`src/rtl/memory_request_unit_pkg.sv`:
```
// Shared core typedefs: pipeline stage command, memory-stage bus status and size codes.
// Also holds the store lane-replication helper used by the memory request unit.
package memory_request_unit_pkg;

    typedef enum logic [1:0] {
        NORMAL = 2'd0,
        STALL  = 2'd1,
        BUBBLE = 2'd2
    } pipeline_stat_t;

    typedef enum logic [1:0] {
        SM_IDLE = 2'd0,
        SM_ADDR = 2'd1,
        SM_DATA = 2'd2
    } memory_stat_t;

    localparam logic [1:0] MSIZE_B = 2'd0;
    localparam logic [1:0] MSIZE_H = 2'd1;
    localparam logic [1:0] MSIZE_W = 2'd2;

    // Store data arrives in the low bytes; the bus expects it on every lane.
    function automatic logic [31:0] replicateStore(input logic [1:0] size, input logic [31:0] wdata);
        case (size)
            MSIZE_B: replicateStore = {4{wdata[7:0]}};
            MSIZE_H: replicateStore = {2{wdata[15:0]}};
            default: replicateStore = wdata;
        endcase
    endfunction

endpackage

```
`src/rtl/memory_request_unit_load_align.sv`:
```
// mem_load_align: combinational lane select and zero/sign extension of raw load data.
module mem_load_align
    import memory_request_unit_pkg::*;
(
    input  logic [31:0] rawData,
    input  logic [1:0]  addrLow,
    input  logic [1:0]  size,
    input  logic        isSigned,
    output logic [31:0] result
);
    logic [7:0]  byteLane [4];
    logic [7:0]  byteSel;
    logic [15:0] halfSel;

    generate
        for (genvar gi = 0; gi < 4; gi++) begin : g_lane
            assign byteLane[gi] = rawData[8*gi +: 8];
        end
    endgenerate

    always_comb begin
        byteSel = byteLane[addrLow];
        halfSel = addrLow[1] ? rawData[31:16] : rawData[15:0];
        case (size)
            MSIZE_B: result = {{24{isSigned & byteSel[7]}}, byteSel};
            MSIZE_H: result = {{16{isSigned & halfSel[15]}}, halfSel};
            default: result = rawData;
        endcase
    end

endmodule

```
`src/rtl/memory_request_unit.sv`:
```
// Memory-stage data-bus initiator: issues one load/store per captured op on the SRAM-like bus.
// Optional MEM_ALIGN_CHECK_EN raises AdEL/AdES at capture and suppresses the access.
module memory_request_unit
    import memory_request_unit_pkg::*;
(
    input  logic           clk,
    input  logic           resetn,
    input  pipeline_stat_t MemoryStat,
    input  logic           in_valid,
    input  logic           in_wr,
    input  logic [1:0]     in_size,
    input  logic           in_signed,
    input  logic [31:0]    in_addr,
    input  logic [31:0]    in_wdata,
    input  logic           in_excp,
    output logic           data_req,
    output logic           data_wr,
    output logic [1:0]     data_size,
    output logic [31:0]    data_addr,
    output logic [31:0]    data_wdata,
    input  logic           data_addr_ok,
    input  logic           data_data_ok,
    input  logic [31:0]    data_rdata,
    output memory_stat_t   stat,
    output logic [31:0]    load_result,
    output logic           result_valid,
    output logic [1:0]     align_excp
);
    memory_stat_t stateReg, stateNext;
    logic         wrReg, signedReg, liveReg, resultValidReg;
    logic [1:0]   sizeReg;
    logic [31:0]  addrReg, wdataReg, loadResultReg, alignedData;
    logic         captureEn, bubbleEn, misaligned, opOk, dataDone;

    // A busy stage only accepts a new op once it is back in SM_IDLE; NORMAL while busy acts as STALL.
    assign captureEn = (MemoryStat == NORMAL) && (stateReg == SM_IDLE);
    assign bubbleEn  = (MemoryStat == BUBBLE);
    assign opOk      = in_valid && !in_excp && !misaligned;
    assign dataDone  = data_data_ok &&
                       (((stateReg == SM_ADDR) && data_addr_ok) || (stateReg == SM_DATA));

`ifdef MEM_ALIGN_CHECK_EN
    logic [1:0] alignExcpReg;

    assign misaligned = in_valid && !in_excp &&
                        (((in_size == MSIZE_H) && in_addr[0]) ||
                         ((in_size == MSIZE_W) && (in_addr[1:0] != 2'b00)));
    assign align_excp = alignExcpReg;

    always_ff @(posedge clk) begin
        if (!resetn) begin
            alignExcpReg <= 2'b00;
        end else if (captureEn) begin
            alignExcpReg <= misaligned ? {in_wr, !in_wr} : 2'b00;
        end else if (bubbleEn) begin
            alignExcpReg <= 2'b00;
        end
    end
`else
    assign misaligned = 1'b0;
    assign align_excp = 2'b00;
`endif

    always_ff @(posedge clk) begin
        if (!resetn) begin
            stateReg <= SM_IDLE;
        end else begin
            stateReg <= stateNext;
        end
    end

    // An accepted address means a live transaction, so even a BUBBLE must wait for its data phase.
    always_comb begin
        stateNext = stateReg;
        case (stateReg)
            SM_IDLE: if (captureEn) stateNext = opOk ? SM_ADDR : SM_IDLE;
            SM_ADDR: begin
                if (data_addr_ok) stateNext = data_data_ok ? SM_IDLE : SM_DATA;
                else if (bubbleEn) stateNext = SM_IDLE;
            end
            SM_DATA: if (data_data_ok) stateNext = SM_IDLE;
            default: stateNext = SM_IDLE;
        endcase
    end

    mem_load_align u_align (
        .rawData  (data_rdata),
        .addrLow  (addrReg[1:0]),
        .size     (sizeReg),
        .isSigned (signedReg),
        .result   (alignedData)
    );

    always_ff @(posedge clk) begin
        if (!resetn) begin
            wrReg          <= 1'b0;
            sizeReg        <= 2'd0;
            signedReg      <= 1'b0;
            addrReg        <= 32'd0;
            wdataReg       <= 32'd0;
            liveReg        <= 1'b0;
            loadResultReg  <= 32'd0;
            resultValidReg <= 1'b0;
        end else if (captureEn) begin
            wrReg          <= in_wr;
            sizeReg        <= in_size;
            signedReg      <= in_signed;
            addrReg        <= in_addr;
            wdataReg       <= replicateStore(in_size, in_wdata);
            liveReg        <= opOk;
            resultValidReg <= 1'b0;
        end else if (bubbleEn) begin
            // liveReg cleared here makes a draining data phase discard its data.
            wrReg          <= 1'b0;
            sizeReg        <= 2'd0;
            signedReg      <= 1'b0;
            addrReg        <= 32'd0;
            wdataReg       <= 32'd0;
            liveReg        <= 1'b0;
            resultValidReg <= 1'b0;
        end else if (dataDone && liveReg && !wrReg) begin
            loadResultReg  <= alignedData;
            resultValidReg <= 1'b1;
        end
    end

    assign data_req     = (stateReg == SM_ADDR);
    assign data_wr      = wrReg;
    assign data_size    = sizeReg;
    assign data_addr    = addrReg;
    assign data_wdata   = wdataReg;
    assign stat         = stateReg;
    assign load_result  = loadResultReg;
    assign result_valid = resultValidReg;

endmodule

```
`config.mk`:
```
export PLATFORM = ihp-sg13g2
export DESIGN_NAME = memory_request_unit
export DESIGN_NICKNAME = d
export VERILOG_FILES = /design/src/rtl/memory_request_unit_pkg.sv /design/src/rtl/memory_request_unit_load_align.sv /design/src/rtl/memory_request_unit.sv
export SDC_FILE = /design/constraint.sdc
export NUM_CORES = 1
export LEC_CHECK = 0
export ABC_AREA = 1
export BUFFER_PORTS_ARGS = -buffer_cell sg13g2_buf_4
export CORE_AREA = 18 18 172 175
export DETAILED_ROUTE_END_ITERATION = 8
export DIE_AREA = 0 0 190 193
export GPL_ROUTABILITY_DRIVEN = 0
export PLACE_DENSITY_LB_ADDON = 0.05
export SLEW_MARGIN = 20
export SYNTH_ARGS = -nofsm -noshare
export SYNTH_HDL_FRONTEND = slang
export SYNTH_HIERARCHICAL = 1
export SYNTH_SLANG_ARGS = --single-unit
```
`constraint.sdc`:
```
create_clock -name clk -period 3.9 [get_ports clk]
set_clock_uncertainty 0.2 [all_clocks]
set_input_delay 0.195 -clock clk [delete_from_list [all_inputs] [get_ports clk]]
set_output_delay 0.195 -clock clk [all_outputs]
set_load 0.05 [all_outputs]
```
==> metrics.cfg, run 1 <==
[run_status]
status=complete, but fails checks
violations=max-fanout violations

[sta]
setup_viol=0
finalMaxSlewViolations=0
worst_pin_slew_ns=0.319
period_share_pct=50.4
rsz0062_at_grt=no
hold_slack_ns=0.0243
final-hold-violation-count=0
drv_fanout=1
relSlewSlack_pct=87.3
fin_ws_ns=1.93
setup_tns_ns=0
fin_crit_ns=1.97
max_freq_mhz=508

[clock_network]
clockRootBuffer=buf_8
cts_tree=done
ctsResizeCount=0
cts_buffer_depth=2
postCtsSetupRepairBufs=0
path_clk_slew_ns=0.03
cts.sinks=104
cts_buffers=17
clk_latency_ns=0.30
cts_hold_buf=76
htreeDepth=4

[synth]
avgSynthCellArea_um2=15.4
synth_commonest_cells=nand2_1 (115), dfrbpq_1 (104), nand3_1 (68), nor2_1 (68)
yosys.area.top_type_share_pct=48.7
ys_top_cells_by_area=dfrbpq_1 (49%), nand2_1 (8.0%), a22oi_1 (6.5%)
synth_compound_area_share_pct=10.5
synthCells=682
synth_seq_cells=104
yosys.cell_types.count=28
synth_area_mm2=0.0105
synth_largest_area_cell=dfrbpq_1
synth_comb_area_leader=simple AND/OR/NAND/NOR gates
synthXorXnorAreaFrac_pct=0
synth_top_flop_cell=dfrbpq_1
yosysSeqAreaShare_pct=48.7
yosysMostFrequentCell=nand2_1
synthMuxAreaShare_pct=0.693
yosysWarnings=4
synth-simple-area-share_pct=29.5

[place]
dp_cells=1009
placed_cell_area_mm2=0.0140
portBuffers=210
dp_hpwl_mm=22.0
dpl_worst_slack_ns=1.95

[setup_path]
required_ns=3.87
cp-end-kind=flip-flop
cp_num_buf_inv=5
crit_fanout=8
cp_slowest_cell=dfrbpq_1
crit_family=buffers and inverters
startpoint_type=flip-flop
worstPathCellList=nor2_2 > o21ai_1 > buf_1 > buf_1 > buf_1 > buf_1 > buf_1 > a22oi_1 > nor2_1
critPathMaxStageDelay_ns=0.25
cp_common_cell=buf_1
path_class=reg -> reg
arrival_ns=1.94

[route]
via_count=5797
drc=0
wl_per_cell_um=24.7
drtPass1Iterations=5
drtAntennaViolNets=0
drt_iter0_drc=378
routed_wl_mm=27.4
viasPerCell=5.22

[floorplanning]
core_area_mm2=0.0238
nWellTaps=0
die_x_um=190
ios=213
die_h_um=193
die_area_mm2=0.0367
rows=41
initial_core_util_pct=44.0

[global_route]
grt_start_max_net_pins=17
first_global_vias=6071
gr-total-overflow=0
antenna_found_initial=0
grt_usage_pct=10.2
grt_pass1_wl_mm=42.3

[min_path]
hold_path_class=in -> reg

[finish]
nFillCells=1191
final_core_util_pct=67.5
final_area_mm2=0.0161
antenna_cells=0
post_route_cells_drive_above_1_share_pct=27.1
fin_cells=1110
seq_area_mm2=0.00509
nNetsFinal=1212
area_delta_synth_final_pct=53.4
multiInputGateArea_mm2=0.00426

[power_and_ir_drop]
irDropWorstVdd_uv=3470
power_density_mw_per_mm2=171
total_power_mw=2.75
p_leak_nw=620

[run]
max_cap_violations=0

[final timing paths]
kind,startpoint,endpoint,slack (ns),cells after the start
max,stat[1],data_addr[31],1.93,9
min,in_wdata[24],data_wdata[24],0.02,5
max reg2reg,stat[1],data_addr[31],1.93,9
min reg2reg,data_wdata[30],data_wdata[30],0.09,2
[cells in the final DEF, fill, tap and decap left out, drive strengths merged]
| cell type | count |
|---|---|
| nor2 | 72 |
| a22oi | 63 |
| buf | 289 |
| nand3 | 68 |
| nand4 | 2 |
| tiehi | 104 |
| nor2b | 33 |
| dlygate4sd3 | 76 |
| a21oi | 23 |
| o21ai | 22 |
| tielo | 2 |
| dfrbpq | 104 |
| nand2 | 116 |
| inv | 78 |
| nand2b | 53 |
| nand3b | 1 |
| mux2 | 4 |
[sequential cells by signal, summed over array words and instances, names as in the netlist]
register / count
data_addr: 32
data_size: 2
data_wdata: 32
data_wr: 1
liveReg: 1
load_result: 32
result_valid: 1
signedReg: 1
stat: 2
[cells by family (layout without fill, tap and decap cells)]
kind of cell	count (synthesis)	after routing
simple gates	345	345
buf+inv	119	443
compound gates	108	108
flops	104	104
mux	4	4
other cells	2	106
[per-layer routing]
layer | share of wire, % | wire [µm] | GRT usage [%]
Metal4 | 3.9 | 1080 | 0.137
Metal5 | 0 | 0 | 0
Metal2 | 55 | 15000 | 27.7
Metal3 | 41 | 11300 | 14.6
[power breakdown]
group / internal, mW / total [mW] / switching [mW]
clock: 0.620 / 0.931 / 0.310
sequential: 1.48 / 1.49 / 0.0129
combinational: 0.159 / 0.330 / 0.171
[worst register-to-register path, stage by stage (launching register included)]
cell and delay, ns:
dfrbpq_1 0.25, nor2_2 0.09, o21ai_1 0.15, buf_1 0.19, buf_1 0.20, buf_1 0.21, buf_1 0.18, buf_1 0.19
a22oi_1 0.10, nor2_1 0.08
[area by class of cell]
class,instances,area share (%)
clock buffers,17,4.67
clock inverters,8,0.271
inverters,70,2.47
multi-input cells,457,26.6
flip-flops and latches,104,31.7
tie cells,106,4.79
repair buffers,348,29.5
(Power assumes the default switching activity.)
==> run 2, diff against run 1 <==
==> constraint.sdc (replaced) <==
create_clock -name clk -period 1.6 [get_ports clk]
set_clock_uncertainty 0.2 [all_clocks]
set_input_delay 0.08 -clock clk [delete_from_list [all_inputs] [get_ports clk]]
set_output_delay 0.08 -clock clk [all_outputs]
set_load 0.05 [all_outputs]
==> metrics.cfg, run 2 (synthesis results as in run 1) <==
[setup_path]
r2r-start=stat[1]
required_ns=1.56  ; -2.31 ns
cp_slowest_cell=dfrbpq_1
worstPathCellList=nor2_2 > o21ai_1 > buf_2 > buf_8 > buf_8 > buf_1 > buf_1 > a22oi_1 > nor2_1
arrival_ns=1.48  ; -0.46 ns
reg2reg_to=data_addr[3]
crit_fanout=8  ; unchanged
rr_worst_depth=9  ; unchanged
rrSetupSlack_ns=0.08  ; -1.85 ns
path_class=reg -> reg
cp_num_buf_inv=5  ; unchanged
cp.depth=9  ; unchanged
startpoint_type=flip-flop
critPathMaxStageDelay_ns=0.25  ; about the same
crit_family=buffers and inverters
cp-end-kind=flip-flop

[power_and_ir_drop]
power_density_mw_per_mm2=406  ; +140%
p_switching_mw=1.23  ; +150%
irDropWorstVdd_uv=6510  ; +87%
combPwrFrac_pct=12.9  ; +0.9 points
p_seq_share_pct=53.5  ; -0.7 points
p_leak_nw=601  ; -3.0%
total_power_mw=6.79  ; +150%
p_clk_share_pct=33.6  ; -0.2 points
p_sw_share_pct=18.2  ; +0.19 points
p_int_mw=5.56  ; +150%

[clock_network]
cts.sinks=104  ; unchanged
htreeDepth=4  ; unchanged
clockRootBuffer=buf_8
path_clk_slew_ns=0.03  ; about the same
cts_buffer_depth=2  ; unchanged
cts_buffers=17  ; unchanged
cts_tree=done
clk_latency_ns=0.29  ; about the same

[sta]
drv_fanout=1  ; unchanged
max_freq_mhz=658  ; +29%
final-hold-violation-count=0  ; unchanged
rsz0062_at_grt=no
setup_viol=0  ; unchanged
relSlewSlack_pct=91.4  ; +4.1 points
worst_pin_slew_ns=0.216  ; -0.104 ns
finalMaxSlewViolations=0  ; unchanged
setup_tns_ns=0  ; unchanged
period_share_pct=95.0  ; +45 points
fin_crit_ns=1.52  ; -0.447 ns

[route]
drtPass1Iterations=5  ; unchanged
wl_per_cell_um=24.7  ; about the same
routed_wl_mm=28.5  ; +4.1%
drt_iter0_drc=353  ; -6.6%
viasPerCell=5.13  ; -1.8%
drc=0  ; unchanged
drtAntennaViolNets=0  ; unchanged
via_count=5923  ; +2.2%

[finish]
nNetsFinal=1257  ; +3.7%
multiInputGateArea_mm2=0.00427  ; about the same
final_cell_mix=buf_4 (212), nand2_1 (115), tiehi (104), dlygate4sd3_1 (104), dfrbpq_1 (103)
final_common_cell=buf_4
nFillCells=1103  ; -7.4%
seq_area_mm2=0.00510  ; about the same
antenna_cells=0  ; unchanged
area_delta_synth_final_pct=59.9
post_route_cells_drive_above_1_share_pct=27.4  ; +0.24 points

[floorplanning]
core_area_mm2=0.0238  ; unchanged
initial_core_util_pct=44.0  ; unchanged
ios=213  ; unchanged
die_area_mm2=0.0367  ; unchanged
rows=41  ; unchanged
nWellTaps=0  ; unchanged
die_x_um=190  ; unchanged
die_h_um=193  ; unchanged

[global_route]
grt_usage_pct=10.5  ; +0.31 points
grt_pass1_wl_mm=43.7  ; +3.3%
gr-total-overflow=0  ; unchanged
grt_start_max_net_pins=17  ; unchanged
first_global_vias=6218  ; +2.4%
antenna_found_initial=0  ; unchanged

[min_path]
min_from=data_rdata[27]
hold_path_class=in -> reg
hold_depth=7  ; +2
hold_path_end=load_result[27]

[run]
max_cap_violations=0  ; unchanged

[place]
portBuffers=210  ; unchanged
dp_hpwl_mm=22.1  ; +0.30%

[run_status]
violations=max-fanout violations
status=complete, but fails checks

run 2: cell types whose count changed in the layout (fill, tap and decap cells not counted):
| cell | before | now |
|---|---|---|
| buf_2 | 0 | 7 |
| buf_8 | 1 | 5 |
| nor2b_2 | 30 | 31 |
| buf_1 | 62 | 66 |
| dlygate4sd3_1 | 76 | 104 |
| dfrbpq_1 | 104 | 103 |
| dfrbpq_2 | 0 | 1 |
| buf_4 | 210 | 212 |
| nor2b_1 | 3 | 2 |
run 2: metal layers:
metal	track usage (%)	wire length (µm)	vias to the layer above
Metal1	-	-	3125
Metal2	28.2	15900	2630
Metal5	0	0	-
Metal4	0.348	1050	0
Metal3	15.1	11600	168
run 2: power groups by stage:
stage,clock network (mW),logic [mW],registers (mW)
2_1_floorplan,0,0.280,3.76
3_3_place_gp,0,0.685,3.66
3_5_place_dp,0,0.693,3.67
4_1_cts,2.33,0.863,3.63
5_1_grt,2.41,0.945,3.64
6_report,2.28,0.879,3.63
run 2: timing repair:
item,CTS,global route
hold endpoints to repair,104,0
setup buffers,0,5
hold buffers,104,0
setup endpoints to repair,0,19
resized for setup,0,5
run 2: stage by stage:
stage	area [µm²]	utilization [%]	setup slack (ns)	cells	hold slack [ns]
2_1_floorplan	11200	-	0.210	786	-0.0206
3_3_place_gp	14200	59.6	0.196	1019	0.0576
3_5_place_dp	14200	59.6	0.0247	1021	0.0540
4_1_cts	16700	70.1	0.00798	1150	0.00242
5_1_grt	16700	70.3	0.00924	1155	0.0290
6_report	16700	70.3	0.0795	1155	0.0136
run 2: area by class of cell:
type | instances | share of cell area [%]
Clock buffer | 17 | 4.48
Clock inverter | 8 | 0.260
Inverter | 70 | 2.37
Multi-Input combinational cell | 457 | 25.5
Tie cell | 106 | 4.60
Sequential cell | 104 | 30.5
Timing Repair Buffer | 393 | 32.3
run 2: worst min-delay path, cell delays in order:
cell	delay [ns]
buf_4	0.07
nand2_1	0.05
nand3_1	0.05
inv_1	0.04
nand3_1	0.04
nand2_1	0.07
nor2b_2	0.05
run 2: how the worst max path moves through the flow:
stage	from	endpoint
CTS	stat[1]	data_wdata[17]
global route	data_addr[1]	load_result[8]
finish	stat[1]	data_addr[3]
floorplan	data_size[1]	load_result[19]
global placement	stat[1]	load_result[7]
detailed placement	stat[1]	data_wdata[17]
